--- config.mk ---
export PLATFORM = asap7
export DESIGN_NAME = pipeline_control_unit
export DESIGN_NICKNAME = d
export VERILOG_FILES = /design/src/rtl/pipeline_control_unit.sv
export SDC_FILE = /design/constraint.sdc
export NUM_CORES = 1
export LEC_CHECK = 0
export BUFFER_PORTS_ARGS = -buffer_cell BUFx2_ASAP7_75t_R
export CAP_MARGIN = 40
export CELL_PAD_IN_SITES_DETAIL_PLACEMENT = 0
export CELL_PAD_IN_SITES_GLOBAL_PLACEMENT = 2
export CORE_UTILIZATION = 40
export CORNER = WC
export DETAILED_ROUTE_END_ITERATION = 12
export PLACE_DENSITY_LB_ADDON = 0.12
export REMOVE_ABC_BUFFERS = 1
export SLEW_MARGIN = 5
export SYNTH_ARGS = -nofsm -noshare
export SYNTH_HDL_FRONTEND = slang
export SYNTH_SLANG_ARGS = --single-unit
--- constraint.sdc ---
# times in ps, capacitances in fF
create_clock -name clk -period 840 [get_ports clk]
set_input_delay 168 -clock clk [delete_from_list [all_inputs] [get_ports clk]]
set_output_delay 168 -clock clk [all_outputs]
set_load 2 [all_outputs]
--- src/rtl/pipeline_control_unit.sv ---
// pipeline_control_unit
// Control unit for the 5-stage 16-bit pipelined CPU. Decodes the instruction
// in decode into datapath controls (Mealy, same-cycle) and sequences
// run/flush/stall/drain/halt, load-use hazard bubbles and an issue counter.
module pipeline_control_unit #(
   parameter int LOAD_STALL   = 2,   // bubbles on a load-use hazard (1..3)
   parameter int DRAIN_CYCLES = 3    // cycles to drain E/M/W after HALT
) (
   input  logic        clk,
   input  logic        reset,        // asynchronous, active-low
   input  logic        start,
   input  logic [3:0]  opcodeDP,
   input  logic [3:0]  destAddD,
   input  logic [3:0]  srcAdd1D,
   input  logic [3:0]  srcAdd2D,
   output logic        enable,
   output logic        branchC,
   output logic        flushC,
   output logic        RegWriteC,
   output logic        MemWriteC,
   output logic        MemToRegC,
   output logic        immediateC,
   output logic        forwardC,
   output logic [1:0]  alufuncC,
   output logic        halted,
   output logic [15:0] issueCount
);

   typedef enum logic [2:0] {
      S_IDLE, S_RUN, S_FLUSH, S_STALL, S_DRAIN, S_HALTED
   } state_t;

   localparam logic [3:0] OP_LOAD  = 4'b0110;
   localparam logic [3:0] OP_JMP   = 4'b1000;
   localparam logic [3:0] OP_HALT  = 4'b1111;
   localparam logic [7:0] C_STALL  = 8'(LOAD_STALL);
   localparam logic [7:0] C_DRAIN  = 8'(DRAIN_CYCLES);

   state_t      r_state, w_state_next;
   logic [7:0]  r_cnt, w_cnt_next;
   logic        r_ll_valid, w_ll_valid_next;
   logic [3:0]  r_ll_dest, w_ll_dest_next;
   logic [15:0] r_issue, w_issue_next;

   logic        w_reads1, w_reads2, w_hazard;

   // The detecting cycle is itself the first bubble, so the STALL/DRAIN
   // states last one cycle less than the loaded count: leave when the
   // counter is about to reach 1.
   assign w_reads1 = (opcodeDP >= 4'd1) && (opcodeDP <= 4'd7);
   assign w_reads2 = ((opcodeDP >= 4'd1) && (opcodeDP <= 4'd4)) || (opcodeDP == 4'd7);
   assign w_hazard = r_ll_valid &&
                     ((w_reads1 && (srcAdd1D == r_ll_dest)) ||
                      (w_reads2 && (srcAdd2D == r_ll_dest)));

   assign issueCount = r_issue;

   // Next-state, counters and Mealy control outputs
   always_comb begin
      w_state_next    = r_state;
      w_cnt_next      = r_cnt;
      w_ll_valid_next = 1'b0;
      w_ll_dest_next  = r_ll_dest;
      w_issue_next    = r_issue;
      enable          = 1'b0;
      branchC         = 1'b0;
      flushC          = 1'b0;
      RegWriteC       = 1'b0;
      MemWriteC       = 1'b0;
      MemToRegC       = 1'b0;
      immediateC      = 1'b0;
      forwardC        = 1'b0;
      alufuncC        = 2'b00;
      halted          = 1'b0;
      case (r_state)
         S_IDLE: begin
            if (start) w_state_next = S_RUN;
         end
         S_RUN: begin
            if (w_hazard) begin
               flushC       = 1'b1;
               w_cnt_next   = C_STALL;
               w_state_next = (LOAD_STALL <= 1) ? S_RUN : S_STALL;
            end else if (opcodeDP == OP_HALT) begin
               flushC       = 1'b1;
               w_cnt_next   = C_DRAIN;
               w_state_next = (DRAIN_CYCLES <= 1) ? S_HALTED : S_DRAIN;
            end else begin
               enable = 1'b1;
               case (opcodeDP)
                  4'b0001: begin RegWriteC = 1'b1; forwardC = 1'b1; alufuncC = 2'b00; end
                  4'b0010: begin RegWriteC = 1'b1; forwardC = 1'b1; alufuncC = 2'b01; end
                  4'b0011: begin RegWriteC = 1'b1; forwardC = 1'b1; alufuncC = 2'b10; end
                  4'b0100: begin RegWriteC = 1'b1; forwardC = 1'b1; alufuncC = 2'b11; end
                  4'b0101: begin RegWriteC = 1'b1; forwardC = 1'b1; immediateC = 1'b1; end
                  4'b0110: begin RegWriteC = 1'b1; MemToRegC = 1'b1; immediateC = 1'b1; end
                  4'b0111: begin MemWriteC = 1'b1; immediateC = 1'b1; end
                  4'b1000: begin branchC = 1'b1; w_state_next = S_FLUSH; end
                  default: ;
               endcase
               if ((opcodeDP >= 4'd1) && (opcodeDP <= 4'd8))
                  w_issue_next = 16'(r_issue + 16'd1);
               if (opcodeDP == OP_LOAD) begin
                  w_ll_valid_next = 1'b1;
                  w_ll_dest_next  = destAddD;
               end
            end
         end
         S_FLUSH: begin
            enable       = 1'b1;
            flushC       = 1'b1;
            w_state_next = S_RUN;
         end
         S_STALL: begin
            flushC     = 1'b1;
            w_cnt_next = r_cnt - 8'd1;
            if (r_cnt <= 8'd2) w_state_next = S_RUN;
         end
         S_DRAIN: begin
            flushC     = 1'b1;
            w_cnt_next = r_cnt - 8'd1;
            if (r_cnt <= 8'd2) w_state_next = S_HALTED;
         end
         S_HALTED: begin
            halted = 1'b1;
         end
         default: w_state_next = S_IDLE;
      endcase
   end

   // State, counters, last-load tracking and issue count registers
   always_ff @(posedge clk or negedge reset) begin
      if (!reset) begin
         r_state    <= S_IDLE;
         r_cnt      <= 8'd0;
         r_ll_valid <= 1'b0;
         r_ll_dest  <= 4'd0;
         r_issue    <= 16'd0;
      end else begin
         r_state    <= w_state_next;
         r_cnt      <= w_cnt_next;
         r_ll_valid <= w_ll_valid_next;
         r_ll_dest  <= w_ll_dest_next;
         r_issue    <= w_issue_next;
      end
   end

endmodule

==> impl_metrics.json, run 1 <==
{
  "dieWidth_um": 10.8,
  "post-route-drc-count": 0,
  "setup_viol": 0,
  "path_delay_family": "compound AO/OA/AOI/OAI gates",
  "yosysWarnings": 1,
  "critPathBufInv": 1,
  "cp_slowest_stage_delay_ps": 122,
  "gp_congestion": 0.513,
  "ys_seq_area_frac": 0.395,
  "grt_max_degree": 33,
  "dieHeight_um": 10.8,
  "cp_max_fo": 6,
  "cts_tree": "built",
  "vias": 2046,
  "dpl.hpwl_um": 405,
  "final_cell_mix": "BUFx2, DFFASRHQNx1, TIEHIx1, INVx1, OR3x1",
  "grt_util_all_layers": 0.0608,
  "cp.required_ps": 672,
  "power.leakage_nw": 328,
  "synthAdderAreaFrac": 0,
  "io_buffer_count": 45,
  "ios": 46,
  "layout.nets": 304,
  "clock-sinks": 32,
  "status": "complete, no violations",
  "cp-start-kind": "register",
  "ant_nets": 0,
  "period_share": 0.871,
  "cts-buffers-inserted": 5,
  "power.total_mw": 0.167,
  "synth_top_area_share": 0.395,
  "clock-root-buffer": "BUFx2",
  "antenna_cells": 0,
  "crit_chain": "XOR2x2, AND4x1, AO32x1, AOI211x1, OA211x2, BUFx2",
  "worst_setup_path_end_kind": "output port",
  "synth_area_per_cell_um2": 0.142,
  "ys_ff_latch": 32,
  "synth-compound-area-share": 0.190,
  "grt_pass1_wl_um": 890,
  "post-cts-setup-buffers": 0,
  "synth-simple-area-share": 0.198,
  "drive_gt1_frac": 0.325,
  "synthCells": 216,
  "powerDensity_mw_per_mm2": 4590,
  "timing.fmax_mhz": 1370,
  "rows": 32,
  "tns_ps": 0,
  "path_clk_slew_ps": 54,
  "drtIter0Drc": 38,
  "wl_um": 528,
  "rsz0062_at_grt": "false",
  "dr.pass1.iters": 2,
  "dp_slack_ps": 116,
  "cap_violations": 0,
  "worstPathArrival_ps": 563,
  "die_area_um2": 116,
  "hold_class": "reg2reg",
  "syn_area_um2": 30.7,
  "area_delta_synth_final_pct": 18.7,
  "ir_drop_uv": 875,
  "slew_viol_final": 0,
  "worst_slew_pin_slew_ps": 219,
  "finClkSkew_ps": 8.77,
  "final.setup.worst_slack_ps": 109,
  "reg2regPathDepth": 6,
  "synth_area_leaders": "DFFASRHQNx1, XNOR2x1, XOR2x2",
  "viasPerCell": 5.85,
  "start_util": 0.409,
  "wl_per_cell_um": 1.51,
  "hold_violations": 0,
  "period_needed_ps": 731,
  "crit_path_top_delay_cell": "DFFASRHQNx1",
  "synth-xor-area-share": 0.125,
  "clockBufferDepth": 2,
  "holdPathStages": 1,
  "mostFrequentLayoutCell": "BUFx2",
  "relSlewSlack": 0.315,
  "gr-total-overflow": 0,
  "synth_comb_area_leader": "simple AND/OR/NAND/NOR gates",
  "grt_pass1_vias": 2004,
  "clock_latency_ps": 78,
  "coreArea_um2": 75.1,
  "cts-hold-fix-buffers": 0,
  "cts_resized": 0,
  "path_depth": 6,
  "synthDistinctLibCells": 33,
  "h-tree-depth": 2,
  "synth.largest_area_cell": "DFFASRHQNx1",
  "critical_path_class": "reg2out"
}
==> sequential cells by signal, summed over array words and instances (netlist names) <==
signal      cells
issueCount     16
r_cnt           8
r_ll_dest       4
r_state         3
r_ll_valid      1
==> cell families after synthesis <==
logic type | count (synthesis)
simple gates | 65
compound gates | 51
buf+inv | 44
flops | 32
xor+xnor | 23
other cells | 1
==> per-stage QoR <==
stage,cells,instance area (um^2),hold slack [ps],util
2_1_floorplan,233,30.6,86.4,-
3_3_place_gp,342,35.8,91.3,0.476
3_5_place_dp,342,35.8,91.9,0.476
4_1_cts,350,36.5,90.7,0.486
5_1_grt,350,36.5,95.9,0.486
6_report,350,36.5,91.3,0.486
==> Yosys cell counts (all sizes together) <==
library cell / instances
AND2: 7
AND3: 12
AND4: 4
AO21: 12
AO211: 1
AO22: 1
AO32: 2
AOI21: 3
AOI211: 3
AOI22: 1
BUF: 14
DFFASRHQN: 32
INV: 30
NAND2: 12
NAND3: 1
NOR2: 5
NOR3: 1
OA21: 10
OA211: 7
OAI21: 10
OAI22: 1
OR2: 1
OR3: 13
OR4: 4
OR5: 5
TIEHI: 1
XNOR2: 13
XOR2: 10
==> power by group <==
group	internal [mW]	switching, mW
combinational	0.0419	0.0385
clock	0.00956	0.0129
sequential	0.0490	0.0151
==> worst paths after layout <==
| check | slack (ps) | end | from |
|---|---|---|---|
| worst max register to register | 298 | issueCount[9] | r_state[1] |
| worst min-delay path | 91 | r_cnt[2] | r_cnt[2] |
| worst min register to register | 91 | r_cnt[2] | r_cnt[2] |
| worst max-delay path | 109 | immediateC | r_ll_dest[0] |
| max in group asynchronous | 662 | issueCount[12] | reset |
| min in group asynchronous | 124 | r_state[1] | reset |
==> metal layers <==
layer  up-vias  track usage  wire length, um
M7           -            0                0
M6           0            0                0
M5           0       0.0209               18
M4          23       0.0326               44
M3          81        0.114              253
M2        1118        0.132              211
M1         824            -                -
==> worst reg2reg max path, delay by kind of cell (launching register included) <==
family / cells / stage delay [ps]
compound gates: 1 / 72
xor+xnor: 1 / 45
buf+inv: 1 / 55
flops: 1 / 134
simple gates: 3 / 209
==> area by class of cell <==
| type | instances | area (um^2) |
|---|---|---|
| clock buffer | 6 | 0.569 |
| clock inverter | 2 | 0.160 |
| fill | 443 | 38.6 |
| inverter | 30 | 1.31 |
| multi-input combinational | 139 | 15.8 |
| sequential | 32 | 12.1 |
| tap | 64 | 1.87 |
| tie | 32 | 1.40 |
| timing repair buffer | 45 | 3.28 |
Note: power is estimated with default switching activity, not from simulation.
==> run 2: changes to the inputs <==
--- a/config.mk
+++ b/config.mk
@@ -5,11 +5,12 @@
 export SDC_FILE = /design/constraint.sdc
 export NUM_CORES = 1
 export LEC_CHECK = 0
+export ABC_AREA = 1
 export BUFFER_PORTS_ARGS = -buffer_cell BUFx2_ASAP7_75t_R
 export CAP_MARGIN = 40
 export CELL_PAD_IN_SITES_DETAIL_PLACEMENT = 0
 export CELL_PAD_IN_SITES_GLOBAL_PLACEMENT = 2
-export CORE_UTILIZATION = 40
+export CORE_UTILIZATION = 37
 export CORNER = WC
 export DETAILED_ROUTE_END_ITERATION = 12
 export PLACE_DENSITY_LB_ADDON = 0.12
@@ -18,3 +19,4 @@
 export SYNTH_ARGS = -nofsm -noshare
 export SYNTH_HDL_FRONTEND = slang
 export SYNTH_SLANG_ARGS = --single-unit
+export TNS_END_PERCENT = 20
==> constraint.sdc (replaced) <==
# times in ps, capacitances in fF
create_clock -name clk -period 760 [get_ports clk]
set_input_delay 152 -clock clk [delete_from_list [all_inputs] [get_ports clk]]
set_output_delay 152 -clock clk [all_outputs]
set_load 2 [all_outputs]
==> run 2 against run 1 <==
Compared with the run above: area after synthesis up 20%; sequential power shrank 8.3%; count of clock-buffer cells in the layout rose by 1; hold slack got worse by 2.5 ps; clock skew is 0.053 ps higher; power is 16% higher; first-iteration DRC count up 16%; cell count up 25%; critical endpoint is now MemToRegC; largest cell class unchanged; highest routed layer unchanged.
==> impl_metrics.json, run 2 <==
{
  "status": "complete, no violations",
  "start_util": 0.381,
  "vias": 2393,
  "power.leakage_nw": 456,
  "grt-busiest-layer": "M2",
  "dr.pass1.iters": 3,
  "synthCells": 283,
  "worstPathArrival_ps": 572,
  "synthAdderAreaFrac": 0,
  "power.internal_mw": 0.107,
  "post-route-drc-count": 0,
  "die_area_um2": 143,
  "yosysWarnings": 1,
  "ios": 46,
  "critical_path_class": "in2out",
  "design_area_um2": 43.8,
  "swShare": 0.447,
  "coreArea_um2": 96.6,
  "synth_top_area_share": 0.330,
  "clkPwrFrac": 0.125,
  "m4WireLength_um": 38,
  "m2Wirelength_um": 276,
  "drtIter0Drc": 44,
  "cp_slowest_stage_delay_ps": 57,
  "largest_reg_flops": 16,
  "clock_latency_ps": 79,
  "rsz0062_at_grt": "false",
  "h-tree-depth": 2,
  "worst_slew_pin_slew_ps": 225,
  "clockBufferDepth": 2,
  "hold_violations": 0,
  "powerDensity_mw_per_mm2": 4420,
  "worst_setup_path_end_kind": "output port",
  "crit_path_top_delay_cell": "AOI21x1",
  "layout.nets": 382,
  "final_cell_mix": "BUFx2, NAND2x1, INVx1",
  "synthDistinctLibCells": 28,
  "grt_max_degree": 33,
  "gr-total-overflow": 0,
  "wl_um": 623,
  "hold_class": "reg2reg",
  "crit_chain": "BUFx2, NOR2x2, AOI21x1, INVx2, NOR2x1, NAND2x1, AOI21x1, NOR2x1, NAND2x2, NOR2x1, BUFx2",
  "dp_slack_ps": 31.8,
  "ant_nets": 0,
  "cts-hold-fix-buffers": 0,
  "p_seq_frac": 0.304,
  "cts_tree": "built",
  "comb_power_share": 0.571,
  "synth_comb_area_leader": "simple AND/OR/NAND/NOR gates",
  "gp_congestion": 0.510,
  "post-cts-setup-buffers": 0,
  "dieWidth_um": 12.0,
  "cts_resized": 0,
  "cp_common_cell": "NOR2x1",
  "synth_commonest_cells": "NAND2x1, INVx1, DFFASRHQNx1, OAI21x1, NOR2x1",
  "syn_area_um2": 36.8,
  "finClkSkew_ps": 8.82,
  "critPathBufInv": 3,
  "synth-compound-area-share": 0.168,
  "grtUsagem2": 0.130,
  "mostFrequentLayoutCell": "BUFx2",
  "area_delta_synth_final_pct": 19.1,
  "wl_per_cell_um": 1.43,
  "tns_ps": 0,
  "synth-simple-area-share": 0.309,
  "ys_seq_area_frac": 0.330,
  "grt_pass1_wl_um": 1060,
  "wl_m3_um": 287,
  "synth_area_leaders": "DFFASRHQNx1, NAND2x1, OAI21x1",
  "slew_viol_final": 0,
  "viasPerCell": 5.49,
  "period_share": 0.953,
  "path_delay_family": "simple AND/OR/NAND/NOR gates",
  "synth.largest_area_cell": "DFFASRHQNx1",
  "dieHeight_um": 12.0,
  "cp.required_ps": 608,
  "cp-start-kind": "input port",
  "p_switching_mw": 0.0866,
  "post-synth-top-count-cell": "NAND2x1",
  "drive_gt1_frac": 0.288,
  "antenna_cells": 0,
  "io_buffer_count": 45,
  "synth-xor-area-share": 0.122,
  "period_needed_ps": 724,
  "synth_area_per_cell_um2": 0.130,
  "ys_async_sr_fraction": 1.00,
  "ir_drop_uv": 1440,
  "use_m4": 0.0216,
  "rows": 36,
  "grt_util_all_layers": 0.0553,
  "timing.fmax_mhz": 1380,
  "clock-sinks": 32,
  "ys_ff_latch": 32,
  "synth_ff_type": "DFFASRHQNx1",
  "cts-buffers-inserted": 5,
  "grt_pass1_vias": 2373,
  "cp_max_fo": 7,
  "clock-root-buffer": "BUFx2",
  "final.setup.worst_slack_ps": 35.8,
  "setup_viol": 0,
  "cap_violations": 0,
  "use_m3": 0.102,
  "dpl.hpwl_um": 492,
  "relSlewSlack": 0.298,
  "placed_area_um2": 43.1,
  "path_clk_slew_ps": 48
}
run 2: cell type report:
cell class                      count  area (um^2)
Multi-Input combinational cell    201         22.0
Clock inverter                      1       0.0875
Timing Repair Buffer               47         3.50
Inverter                           44         1.95
Tap cell                           72         2.10
Clock buffer                        7        0.612
Sequential cell                    32         12.1
Tie cell                           32         1.40
Fill cell                         581         52.8
run 2: kinds of logic (layout without fill, tap and decap cells):
logic type                Yosys count  in the layout
AOI/OAI and AO/OA                  55             55
other                               1             32
and+or+nand+nor                   118            118
DFF                                32             32
xor gates and xnor gates           28             28
buffers and inverters              49             99
run 2: layer usage:
layer  vias to the layer above  part of all wire
M1                        1013                 -
M6                           0                 0
M7                           -                 0
M5                           0             0.035
M2                        1274              0.44
M3                          77              0.46
M4                          29             0.061
run 2: final timing paths:
kind,end,from,slack (ps),cells past startpoint
max,MemToRegC,opcodeDP[1],36,11
min,r_cnt[6],r_cnt[6],89,1
max reg2reg,r_cnt[7],r_ll_dest[1],222,9
min reg2reg,r_cnt[6],r_cnt[6],89,1
max in group asynchronous,r_cnt[7],reset,596,1
min in group asynchronous,r_ll_dest[2],reset,108,1
run 2: per-stage QoR:
step / hold slack [ps] / util / power (mW) / instances
3_3_place_gp: 90.6 / 0.446 / 0.172 / 428
2_1_floorplan: 84.1 / - / 0.153 / 309
4_1_cts: 89.4 / 0.454 / 0.196 / 436
3_5_place_dp: 90.5 / 0.446 / 0.172 / 428
6_report: 88.8 / 0.454 / 0.194 / 436
5_1_grt: 92.7 / 0.454 / 0.204 / 436
run 2: power groups by stage:
stage	clock network [mW]	logic, mW	registers, mW
final	0.0243	0.111	0.0589
after CTS	0.0251	0.112	0.0590
after global placement	0	0.112	0.0600
after global routing	0.0263	0.117	0.0602
after detailed placement	0	0.112	0.0600
after floorplan	0	0.0955	0.0578
==> run 3: changes to the inputs <==
--- a/config.mk
+++ b/config.mk
@@ -5,7 +5,6 @@
 export SDC_FILE = /design/constraint.sdc
 export NUM_CORES = 1
 export LEC_CHECK = 0
-export ABC_AREA = 1
 export BUFFER_PORTS_ARGS = -buffer_cell BUFx2_ASAP7_75t_R
 export CAP_MARGIN = 40
 export CELL_PAD_IN_SITES_DETAIL_PLACEMENT = 0
==> run 3 against run 2 <==
Compared with the run above: cell count down 19%; setup slack better by 11 ps; non-clock buffer count down 2; cell area down 17%; first-iteration DRC count up 39%; core utilization down 0.18 points; wire length down 12%; sequential share of layout area up 5.5 points; die area down 14%; count of clock-buffer cells in the layout unchanged; fmax up 1.5%; via count down 12%; highest routed layer unchanged.
==> impl_metrics.json, run 3 (synthesis results as in run 1) <==
{
  "power.leakage_nw": 328,
  "nFillCells": 483,
  "largest_reg_flops": 16,
  "dieWidth_um": 11.1,
  "reg2regPathDepth": 6,
  "cp_max_fo": 6,
  "cts_tree": "built",
  "dp.cells": 344,
  "post-route-drc-count": 0,
  "h-tree-depth": 2,
  "drtIter0Drc": 61,
  "vias": 2109,
  "period_needed_ps": 713,
  "slew_viol_final": 0,
  "hold_class": "reg2reg",
  "clock_latency_ps": 76,
  "holdPathStages": 1,
  "comb_power_share": 0.483,
  "worst_setup_path_end_kind": "output port",
  "dieHeight_um": 11.1,
  "area_delta_synth_final_pct": 18.8,
  "wl_per_cell_um": 1.56,
  "worstPathArrival_ps": 561,
  "mostFrequentLayoutCell": "BUFx2",
  "cts_resized": 0,
  "layout.nets": 304,
  "grt_pass1_wl_um": 913,
  "final_cells": 352,
  "ir_drop_uv": 929,
  "grt_pass1_vias": 1998,
  "ios": 46,
  "swShare": 0.396,
  "timing.fmax_mhz": 1400,
  "cts-buffers-inserted": 5,
  "drive_gt1_frac": 0.325,
  "cts-hold-fix-buffers": 0,
  "status": "complete, no violations",
  "grt_util_all_layers": 0.0572,
  "post-cts-setup-buffers": 0,
  "regArea_um2": 12.1,
  "cap_violations": 0,
  "rsz0062_at_grt": "false",
  "power.internal_mw": 0.112,
  "die_area_um2": 124,
  "finClkSkew_ps": 7.74,
  "antenna_cells": 0,
  "wl_um": 550,
  "start_util": 0.380,
  "final_cell_mix": "BUFx2, DFFASRHQNx1, TIEHIx1, INVx1, OR3x1",
  "multi_input_area_um2": 15.8,
  "rows": 33,
  "viasPerCell": 5.99,
  "cp-start-kind": "register",
  "hold_violations": 0,
  "clock-sinks": 32,
  "setup_viol": 0,
  "cp.required_ps": 608,
  "clkPwrFrac": 0.133,
  "clockBufferDepth": 2,
  "ant_nets": 0,
  "tns_ps": 0,
  "dr.pass1.iters": 3,
  "dpl.hpwl_um": 413,
  "gp_congestion": 0.523,
  "relSlewSlack": 0.291,
  "p_switching_mw": 0.0733,
  "period_share": 0.939,
  "io_buffer_count": 45,
  "clock-root-buffer": "BUFx2",
  "coreArea_um2": 80.8,
  "critical_path_class": "reg2out",
  "grt_max_degree": 33,
  "worst_slew_pin_slew_ps": 227,
  "gr-total-overflow": 0,
  "power.total_mw": 0.185,
  "path_clk_slew_ps": 49,
  "p_seq_frac": 0.384,
  "powerDensity_mw_per_mm2": 5070
}
## run 3: cell types whose count changed in the layout (fill, tap and decap cells not counted), moves of 4 or more
cell / delta
INVx1: -12
AND3x1: +4
XOR2x2: -10
NOR2x1: -26
OA211x2: +6
NAND3x1: -6
NAND2x1: -36
OR5x1: +5
OR3x1: +6
OAI21x1: -22
XNOR2x2: -5
XNOR2x1: +9
## run 3: worst max-delay path, cell delays in order (launching register included)
cell,delay [ps]
DFFASRHQNx1,120
XOR2x2,60
AND4x1,45
AO32x1,68
AOI211x1,72
OA211x2,83
BUFx2,36
## run 3: power by group through the flow
stage               clock network [mW]  registers, mW  logic (mW)
detailed placement                   0         0.0723      0.0899
global placement                     0         0.0724      0.0898
floorplan                            0         0.0695      0.0725
CTS                             0.0251         0.0712      0.0902
finish                          0.0246         0.0712      0.0894
global route                    0.0266         0.0728      0.0942
## run 3: path summary, 6_finish.rpt
path | start | slack (ps) | endpoint
setup / recovery | r_ll_dest[0] | 47 | immediateC
hold / removal | r_cnt[6] | 92 | r_cnt[6]
setup reg to reg | r_state[1] | 220 | issueCount[9]
hold reg to reg | r_cnt[6] | 92 | r_cnt[6]
max in group asynchronous | reset | 593 | r_state[2]
min in group asynchronous | reset | 106 | r_ll_dest[3]
## run 3: through the flow
stage                     setup WS, ps  utilization  area, um^2  hold WS [ps]
after floorplan                    166            -        30.6          86.4
after global placement            67.8        0.443        35.8          92.2
after detailed placement          65.7        0.443        35.8          91.6
after CTS                         43.4        0.452        36.5          91.7
after global routing              16.1        0.452        36.5          91.9
final                             46.6        0.452        36.5          92.2
## run 3: cell type report
class                           instances  area share
Clock buffer                            7      0.0176
Clock inverter                          1     0.00200
Inverter                               30      0.0359
Multi-Input combinational cell        139       0.432
Sequential cell                        32       0.332
Tap cell                               66      0.0527
Tie cell                               32      0.0383
Timing Repair Buffer                   45      0.0898
## run 3: per-layer routing
layer	vias to the layer above	wire length, um	track usage
M5	0	15	0.0176
M7	-	0	0
M1	820	-	-
M4	21	52	0.0317
M2	1175	228	0.129
M6	0	0	0
M3	93	252	0.104
